==> src/rtl/pipe_pkg.sv <==
// rtl/pipe_pkg.sv - shared encodings, slot record and forwarding helper for the hazard unit
package pipe_pkg;

  localparam logic [1:0] FWD_NONE  = 2'd0;
  localparam logic [1:0] FWD_EXMEM = 2'd1;
  localparam logic [1:0] FWD_MEMWB = 2'd2;

  // Slot records carry the widest supported register address; narrower ones are zero-extended.
  localparam int MAX_REG_ADDR_W = 8;
  typedef logic [MAX_REG_ADDR_W-1:0] reg_addr_t;

  typedef enum logic [1:0] {
    RUN    = 2'd0,
    DRAIN  = 2'd1,
    HALTED = 2'd2
  } hazard_state_e;

  typedef struct packed {
    logic      valid;
    logic      we;
    logic      load;
    reg_addr_t dst;
  } slot_t;

  function automatic logic [1:0] fwd_from_slot(input logic [2:0] idx);
    case (idx)
      3'd1:    return FWD_EXMEM;
      3'd2:    return FWD_MEMWB;
      default: return FWD_NONE;
    endcase
  endfunction

endpackage

==> src/rtl/hazard_match.sv <==
// rtl/hazard_match.sv - compares one ID source against every tracked slot
// youngest is the 1-based slot index of the nearest hit (0 when nothing hits).
module hazard_match
  import pipe_pkg::*;
#(
  parameter int REG_ADDR_W = 4,
  parameter int DEPTH      = 3
) (
  input  slot_t [DEPTH-1:0]       slots,
  input  logic  [REG_ADDR_W-1:0]  src,
  input  logic                    src_re,
  output logic  [DEPTH-1:0]       hit,
  output logic  [2:0]             youngest,
  output logic                    youngest_load
);

  always_comb begin
    hit           = '0;
    youngest      = 3'd0;
    youngest_load = 1'b0;
    // Walk oldest to youngest so the nearest hit overwrites the rest.
    for (int k = DEPTH - 1; k >= 0; k--) begin
      hit[k] = src_re && (src != '0) && slots[k].valid && slots[k].we &&
               (slots[k].dst == reg_addr_t'(src));
      if (hit[k]) begin
        youngest      = 3'(k + 1);
        youngest_load = slots[k].load;
      end
    end
  end

endmodule

==> src/rtl/pipe_hazard_unit.sv <==
// rtl/pipe_hazard_unit.sv - stall/bubble/flush, forwarding selects and halt drain for the 5-stage pipe
// Optional performance counters are built when HAZ_PERF_CNT_EN is defined.
module pipe_hazard_unit
  import pipe_pkg::*;
#(
  parameter int REG_ADDR_W = 4,
  parameter int DEPTH      = 3,
  parameter int FWD        = 1,
  parameter int RF_BYPASS  = 1
`ifdef HAZ_PERF_CNT_EN
  ,
  parameter int CNT_W      = 16
`endif
) (
  input  logic                  clk,
  input  logic                  rst_n,
  input  logic                  id_valid,
  input  logic [REG_ADDR_W-1:0] id_src0_addr,
  input  logic                  id_src0_re,
  input  logic [REG_ADDR_W-1:0] id_src1_addr,
  input  logic                  id_src1_re,
  input  logic [REG_ADDR_W-1:0] id_dst_addr,
  input  logic                  id_dst_we,
  input  logic                  id_is_load,
  input  logic                  id_is_hlt,
  input  logic                  br_taken,
  output logic                  stall,
  output logic                  bubble,
  output logic                  flush,
  output logic [1:0]            fwd_sel0,
  output logic [1:0]            fwd_sel1,
  output logic                  hlt
`ifdef HAZ_PERF_CNT_EN
  ,
  output logic [CNT_W-1:0]      stall_cnt,
  output logic [CNT_W-1:0]      flush_cnt
`endif
);

  slot_t [DEPTH-1:0] slots_q, slots_d;
  hazard_state_e     state_q, state_d;
  logic [1:0]        fwd_sel0_q, fwd_sel0_d, fwd_sel1_q, fwd_sel1_d;

  logic [DEPTH-1:0]  hit0, hit1, nofwd_mask;
  logic [2:0]        yng0, yng1;
  logic              yld0, yld1;
  logic              load_use, late0, late1, raw_haz, issue, slots_empty;

  hazard_match #(.REG_ADDR_W(REG_ADDR_W), .DEPTH(DEPTH)) u_match0 (
    .slots         (slots_q),
    .src           (id_src0_addr),
    .src_re        (id_src0_re),
    .hit           (hit0),
    .youngest      (yng0),
    .youngest_load (yld0)
  );

  hazard_match #(.REG_ADDR_W(REG_ADDR_W), .DEPTH(DEPTH)) u_match1 (
    .slots         (slots_q),
    .src           (id_src1_addr),
    .src_re        (id_src1_re),
    .hit           (hit1),
    .youngest      (yng1),
    .youngest_load (yld1)
  );

  always_comb begin
    nofwd_mask  = '0;
    slots_empty = 1'b1;
    for (int k = 0; k < DEPTH; k++) begin
      nofwd_mask[k] = (k < DEPTH - RF_BYPASS);
      if (slots_q[k].valid) slots_empty = 1'b0;
    end

    // With forwarding only a load in EX, or a writer past the forwarding paths, must wait.
    load_use = ((yng0 == 3'd1) && yld0) || ((yng1 == 3'd1) && yld1);
    late0    = (yng0 >= 3'd3) && (int'(yng0) <= DEPTH - RF_BYPASS);
    late1    = (yng1 >= 3'd3) && (int'(yng1) <= DEPTH - RF_BYPASS);
    raw_haz  = id_valid && ((FWD != 0) ? (load_use || late0 || late1)
                                       : (|((hit0 | hit1) & nofwd_mask)));

    flush  = br_taken;
    stall  = 1'b0;
    bubble = 1'b0;
    hlt    = 1'b0;
    case (state_q)
      RUN: begin
        stall  = raw_haz;
        bubble = raw_haz;
      end
      DRAIN: begin
        stall  = 1'b1;
        bubble = 1'b1;
      end
      HALTED: begin
        stall = 1'b1;
        hlt   = 1'b1;
      end
      default: ;
    endcase
    if (flush) begin
      stall  = 1'b0;
      bubble = 1'b0;
    end

    issue = id_valid && !stall && !flush && (state_q == RUN);

    state_d = state_q;
    case (state_q)
      RUN:     if (issue && id_is_hlt) state_d = DRAIN;
      DRAIN: begin
        if (br_taken)         state_d = RUN;
        else if (slots_empty) state_d = HALTED;
      end
      HALTED:  state_d = HALTED;
      default: state_d = RUN;
    endcase

    slots_d = '0;
    if (issue && !id_is_hlt) begin
      slots_d[0].valid = 1'b1;
      slots_d[0].we    = id_dst_we;
      slots_d[0].load  = id_is_load;
      slots_d[0].dst   = reg_addr_t'(id_dst_addr);
    end
    for (int k = 1; k < DEPTH; k++) slots_d[k] = slots_q[k-1];
    // The branch sits in MEM; everything younger is squashed.
    if (flush) slots_d[1] = '0;

    fwd_sel0_d = FWD_NONE;
    fwd_sel1_d = FWD_NONE;
    if (issue) begin
      fwd_sel0_d = (FWD != 0) ? fwd_from_slot(yng0) : FWD_NONE;
      fwd_sel1_d = (FWD != 0) ? fwd_from_slot(yng1) : FWD_NONE;
    end else if (stall && !bubble) begin
      fwd_sel0_d = fwd_sel0_q;
      fwd_sel1_d = fwd_sel1_q;
    end
  end

  always_ff @(posedge clk or negedge rst_n) begin
    if (!rst_n) begin
      state_q    <= RUN;
      slots_q    <= '0;
      fwd_sel0_q <= FWD_NONE;
      fwd_sel1_q <= FWD_NONE;
    end else begin
      state_q    <= state_d;
      slots_q    <= slots_d;
      fwd_sel0_q <= fwd_sel0_d;
      fwd_sel1_q <= fwd_sel1_d;
    end
  end

  assign fwd_sel0 = fwd_sel0_q;
  assign fwd_sel1 = fwd_sel1_q;

`ifdef HAZ_PERF_CNT_EN
  logic [CNT_W-1:0] stall_cnt_q, stall_cnt_d, flush_cnt_q, flush_cnt_d;

  always_comb begin
    stall_cnt_d = stall_cnt_q;
    flush_cnt_d = flush_cnt_q;
    if ((state_q == RUN) && bubble && !(&stall_cnt_q)) stall_cnt_d = stall_cnt_q + CNT_W'(1);
    if ((state_q != HALTED) && flush && !(&flush_cnt_q)) flush_cnt_d = flush_cnt_q + CNT_W'(1);
  end

  always_ff @(posedge clk or negedge rst_n) begin
    if (!rst_n) begin
      stall_cnt_q <= '0;
      flush_cnt_q <= '0;
    end else begin
      stall_cnt_q <= stall_cnt_d;
      flush_cnt_q <= flush_cnt_d;
    end
  end

  assign stall_cnt = stall_cnt_q;
  assign flush_cnt = flush_cnt_q;
`endif

endmodule

==> config.mk <==
export PLATFORM = asap7
export DESIGN_NAME = pipe_hazard_unit
export DESIGN_NICKNAME = d
export VERILOG_FILES = /design/src/rtl/pipe_pkg.sv /design/src/rtl/hazard_match.sv /design/src/rtl/pipe_hazard_unit.sv
export SDC_FILE = /design/constraint.sdc
export NUM_CORES = 1
export LEC_CHECK = 0
export ABC_CLOCK_PERIOD_IN_PS = 295
export BUFFER_PORTS_ARGS = -buffer_cell BUFx2_ASAP7_75t_R
export CORE_MARGIN = 1.5
export CORE_UTILIZATION = 40
export CORNER = BC
export CTS_CLUSTER_DIAMETER = 8
export CTS_CLUSTER_SIZE = 20
export DETAILED_ROUTE_END_ITERATION = 6
export PLACE_DENSITY = 0.69
export SLEW_MARGIN = 15
export SYNTH_ARGS = -nofsm -noshare
export SYNTH_HDL_FRONTEND = slang
export SYNTH_SLANG_ARGS = --single-unit
==> constraint.sdc <==
# times in ps, capacitances in fF
create_clock -name clk -period 295 [get_ports clk]
set_input_delay 44.25 -clock clk [delete_from_list [all_inputs] [get_ports clk]]
set_output_delay 44.25 -clock clk [all_outputs]
set_load 3 [all_outputs]
==> flow_summary.json, run 1 <==
{
  "fin_setup_tns_ps": 0,
  "place_inst": 187,
  "routedWlPerCell_microns": 1.45,
  "period_needed_ps": 269,
  "seqPwrFrac_pct": 37.0,
  "grt_max_degree": 21,
  "rsz0062_at_grt": "false",
  "gp_congestion": 0.473,
  "fin_cells": 191,
  "die_h_microns": 9.33,
  "syn_avg_cell_area_sq_um": 0.160,
  "cts_tree": "done",
  "peakVddDrop_mv": 2.95,
  "diodes": 0,
  "grt_pass1_wl_microns": 450,
  "cts_resized": 0,
  "routed_wl_microns": 276,
  "grt_pass1_vias": 1019,
  "routed-via-count": 1018,
  "multi_input_area_sq_um": 7.49,
  "core-area_sq_um": 37.2,
  "syn_to_final_growth_pct": 26.1,
  "synth_seq_area_share_pct": 47.4,
  "clk_path_buf_depth": 2,
  "finClkSkew_ps": 2.62,
  "drc": 0,
  "final-seq-area_sq_um": 7.58,
  "via_per_inst": 5.33,
  "netlist.area_leader.share_pct": 47.4,
  "fmax_mhz": 3720,
  "tightest_slew_ps": 61.7,
  "cts-buffers-inserted": 3,
  "cts_root_buf": "BUFx2",
  "fillers": 229,
  "port_buffers": 28,
  "syn_inst": 100,
  "crit_required_ps": 251,
  "postCtsSetupBuffers": 0,
  "fin_nets": 169,
  "dieArea_sq_um": 87.0,
  "clock_latency_ps": 34,
  "dieWidth_microns": 9.33,
  "syn_area_sq_um": 16.0,
  "num_rows": 22,
  "p_leak_nw": 9.76,
  "min_period_over_period_pct": 91.2,
  "hold_buffers": 0,
  "yosys_warnings": 1,
  "drt-pass1-iter-count": 3,
  "max_cap_viol_count": 0,
  "drv_slew": 0,
  "hp-class": "primary input to asynchronous set/reset pin",
  "drt_iter0_drc": 13,
  "drive_gt1_share_pct": 39.5,
  "cts_num_sinks": 20,
  "place_hpwl_microns": 236,
  "power_frac_comb_pct": 34.6,
  "yosysTopAreaCell": "DFFASRHQNx1",
  "grt_use_total_pct": 4.06,
  "finalHoldViolations": 0,
  "h-tree-depth": 1,
  "status": "complete, no violations",
  "io_pins": 29,
  "path_class": "flip-flop to output pin",
  "clk_pin_slew_ps": 25,
  "powerDensity_nw_per_um2": 10500,
  "worstPathMaxFanout": 5,
  "yosys_register_bits": 20,
  "drt.antenna.violating_nets": 0,
  "grt.overflow.total": 0,
  "switching_share_pct": 35.7,
  "power.share.clock_pct": 28.3,
  "start_kind": "flip-flop",
  "setup_violations": 0,
  "cellInternalPower_mw": 0.137,
  "endpoint_kind": "output pin",
  "cp.arrival_ps": 225,
  "switching_power_mw": 0.0760,
  "synth_area_leaders": "DFFASRHQNx1 47%, XOR2x2 8.0%, XNOR2x2 7.0%",
  "ys_types": 22,
  "slew_headroom_pct": 80.7,
  "start_util_pct": 43.0
}
## stage by stage
step / utilization (%) / hold WS (ps) / worst slack [ps] / cell area, sq um / total power, mW
detailed placement: 53.2 / 39.8 / 62.8 / 19.8 / 0.155
global placement: 53.2 / 39.5 / 63.3 / 19.8 / 0.154
finish: 54.3 / 13.2 / 25.9 / 20.2 / 0.213
CTS: 54.3 / 14.7 / 25.0 / 20.2 / 0.214
global route: 54.3 / 13.6 / 19.3 / 20.2 / 0.220
floorplan: - / 27.3 / 86.6 / 16.8 / 0.137
## sequential cells by signal, indices dropped and copies added, names as in the netlist
name	count
fwd_sel1	2
slots_q	8
state_q	2
fwd_sel0	2
slots_d	6
## placed cells by master, fill, tap and decap left out
| cell | netlist | routed |
|---|---|---|
| AND2x2 | 2 | 2 |
| AND2x4 | 6 | 6 |
| AND3x1 | 1 | 1 |
| AND4x1 | 4 | 4 |
| AND4x2 | 2 | 2 |
| AO21x1 | 3 | 3 |
| AO21x2 | 1 | 1 |
| AO32x1 | 3 | 3 |
| AOI21x1 | 2 | 2 |
| BUFx2 | 3 | 31 |
| BUFx8 | 0 | 1 |
| DFFASRHQNx1 | 20 | 20 |
| INVx1 | 12 | 12 |
| NAND2x1 | 5 | 5 |
| NOR2x1 | 9 | 9 |
| OR3x1 | 4 | 4 |
| OR4x1 | 2 | 2 |
| OR5x1 | 2 | 2 |
| TIEHIx1 | 1 | 20 |
| XNOR2x1 | 2 | 2 |
| XNOR2x2 | 7 | 7 |
| XOR2x2 | 8 | 8 |
## layer usage
metal  wire [microns]  track usage [%]  vias up  share of wire (%)
M1                  -                -      395                  -
M7                  0                0        -                  0
M5                 18             2.32        0                6.5
M4                 25             1.82       19                9.1
M6                  0                0        0                  0
M3                134             8.27       58                 49
M2                 96             7.56      546                 35
## kinds of logic (layout without fill, tap and decap cells)
family,count (synthesis),after routing,synth area share [%]
compound gates,9,9,5.92
other cells,1,20,0.273
xor+xnor,17,17,17.2
flops,20,20,47.4
simple gates,37,37,23.7
buf+inv,16,44,5.56
## cells in the mapped netlist (all sizes together)
library cell and count:
AOI21 2, AND2 8, AND4 6, DFFASRHQN 20
OR5 2, XNOR2 9, NAND2 5, NOR2 9
AND3 1, INV 12, OR4 2, OR3 4
TIEHI 1, AO32 3, XOR2 8, BUF 4
AO21 4
## power groups by stage
| stage | Clock [mW] | Sequential (mW) | Combinational, mW |
|---|---|---|---|
| global route | 0.0642 | 0.0794 | 0.0768 |
| global placement | 0 | 0.0809 | 0.0732 |
| CTS | 0.0609 | 0.0790 | 0.0742 |
| detailed placement | 0 | 0.0812 | 0.0741 |
| floorplan | 0 | 0.0791 | 0.0584 |
| finish | 0.0603 | 0.0788 | 0.0737 |
## layout make-up
class	count	share of cell area (%)
Clock buffer	4	1.95
Inverter	12	2.60
Multi-Input combinational cell	63	37.1
Sequential cell	20	37.5
Tap cell	44	6.35
Tie cell	20	4.33
Timing Repair Buffer	28	10.1
## final timing paths
check                               start           to  slack, ps  cells past startpoint
hold / removal                      rst_n   slots_q[1]         13                      1
max in group asynchronous           rst_n   state_q[0]        267                      1
setup / recovery               slots_q[3]       bubble         26                      6
min in group clk           id_dst_addr[3]   slots_q[3]         19                      2
hold reg to reg               slots_d[32]  slots_q[32]         40                      1
setup reg to reg               slots_q[3]   slots_q[9]         75                      6
## critical path, stage by stage (launching register included)
cell and delay [ps]:
DFFASRHQNx1 56, XNOR2x1 21, OR3x1 21, OR5x1 36, AO21x2 27, AOI21x1 10, BUFx2 18
Power figures use the tool's default switching activity.
==> run 2, diff against run 1 <==
Settings changed: CORE_ASPECT_RATIO set to 0.75.
==> flow_summary.json, run 2 (synthesis gave the netlist of run 1 again) <==
{
  "routed_wl_microns": 295,
  "grt_pass1_vias": 1053,
  "drt-pass1-iter-count": 4,
  "io_pins": 29,
  "path_class": "flip-flop to output pin",
  "drv_slew": 0,
  "routed-via-count": 1070,
  "drt.antenna.violating_nets": 0,
  "start_util_pct": 42.8,
  "drt_iter0_drc": 27,
  "reg2reg_to": "slots_q[2]",
  "die_h_microns": 8.48,
  "h-tree-depth": 1,
  "p_leak_nw": 9.66,
  "hold_buffers": 0,
  "grt_pass1_wl_microns": 496,
  "diodes": 0,
  "hp-class": "primary input to asynchronous set/reset pin",
  "final_cell_mix": "31 x BUFx2, 20 x DFFASRHQNx1, 20 x TIEHIx1",
  "rsz0062_at_grt": "false",
  "status": "complete, no violations",
  "via_per_inst": 5.78,
  "cp_cell_sequence": "XNOR2x1, OR3x1, OR5x1, AO21x2, AOI21x1, BUFx2",
  "cp_slowest_cell": "DFFASRHQNx1",
  "max_cap_viol_count": 0,
  "slew_headroom_pct": 79.8,
  "cts_num_sinks": 20,
  "finClkSkew_ps": 2.61,
  "cp.arrival_ps": 227,
  "postCtsSetupBuffers": 0,
  "grt_use_total_pct": 4.51,
  "crit_family": "simple AND/OR/NAND/NOR gates",
  "grt.overflow.total": 0,
  "fin_nets": 169,
  "fin_setup_tns_ps": 0,
  "endpoint_kind": "output pin",
  "power_mw": 0.202,
  "clock_latency_ps": 35,
  "drc": 0,
  "fin_area_sq_um": 19.9,
  "layout_commonest_cell": "BUFx2",
  "min_period_over_period_pct": 91.9,
  "clk_path_buf_depth": 2,
  "r2r_cells": 6,
  "peakVddDrop_mv": 2.34,
  "gp_congestion": 0.509,
  "place_area_sq_um": 19.6,
  "num_rows": 19,
  "tightest_slew_ps": 64.6,
  "dieWidth_microns": 10.3,
  "port_buffers": 28,
  "start_kind": "flip-flop",
  "cts_resized": 0,
  "crit_path_start": "slots_q[3]",
  "place_hpwl_microns": 251,
  "clk_pin_slew_ps": 26,
  "worstPathMaxFanout": 5,
  "cts_tree": "done",
  "fmax_mhz": 3690,
  "cts-buffers-inserted": 3,
  "crit_buf_inv": 1,
  "drive_gt1_share_pct": 39.5,
  "core-area_sq_um": 37.4,
  "routedWlPerCell_microns": 1.59,
  "timing.rr.start": "slots_q[3]",
  "slowest_delay_ps": 56,
  "crit_required_ps": 251,
  "top_register": "slots_q",
  "powerDensity_nw_per_um2": 10100,
  "dieArea_sq_um": 87.4,
  "period_needed_ps": 271,
  "setup_violations": 0,
  "grt_max_degree": 21,
  "cts_root_buf": "BUFx2",
  "post-route-util_pct": 53.3,
  "finalHoldViolations": 0,
  "syn_to_final_growth_pct": 24.4,
  "reg2reg_slack_ps": 76,
  "largest_reg_flops": 8
}
-- run 2: changes by cell type in the layout (fill, tap and decap cells not counted) --
cell,before,now
BUFx8,1,0
INVx3,0,1
-- run 2: metal layers --
layer,up-vias,GRT usage (%),wire length (microns)
M7,-,0,0
M6,0,0,0
M5,0,1.30,12
M4,13,2.57,34
M3,77,8.76,131
M2,585,9.41,117
M1,395,-,-
-- run 2: area by class of cell --
class	count	area [sq um]
multi-input cells	63	7.49
inverters	12	0.525
clock inverters	1	0.0729
well taps	38	1.11
repair buffers	28	2.04
fillers	202	17.5
tie cells	20	0.875
clock buffers	3	0.219
flip-flops and latches	20	7.58
-- run 2: worst max-delay path by stage --
stage | endpoint | slack, ps | cells after the start
floorplan | bubble | 87 | 5
global placement | bubble | 60 | 7
detailed placement | bubble | 60 | 7
CTS | bubble | 24 | 6
global route | stall | 16 | 6
finish | bubble | 24 | 6
-- run 2: power breakdown --
part           switching, mW  internal, mW
Combinational         0.0367        0.0373
Sequential           0.00857        0.0704
Clock                 0.0334        0.0158
-- run 2: per-stage QoR --
stage          hold slack, ps  std cells  setup WS, ps
2_1_floorplan            27.3        119          86.6
3_3_place_gp             39.6        181          60.4
3_5_place_dp             40.3        181          59.9
4_1_cts                  13.5        185          23.7
5_1_grt                  13.2        185          16.1
6_report                 13.4        185          24.0
-- run 2: worst reg2reg max path, stage delays in order (launching register included) --
cell and delay (ps):
DFFASRHQNx1 56, XNOR2x1 21, OR3x1 22, OR5x1 38
AO21x2 27, AND4x1 32, AND2x4 24
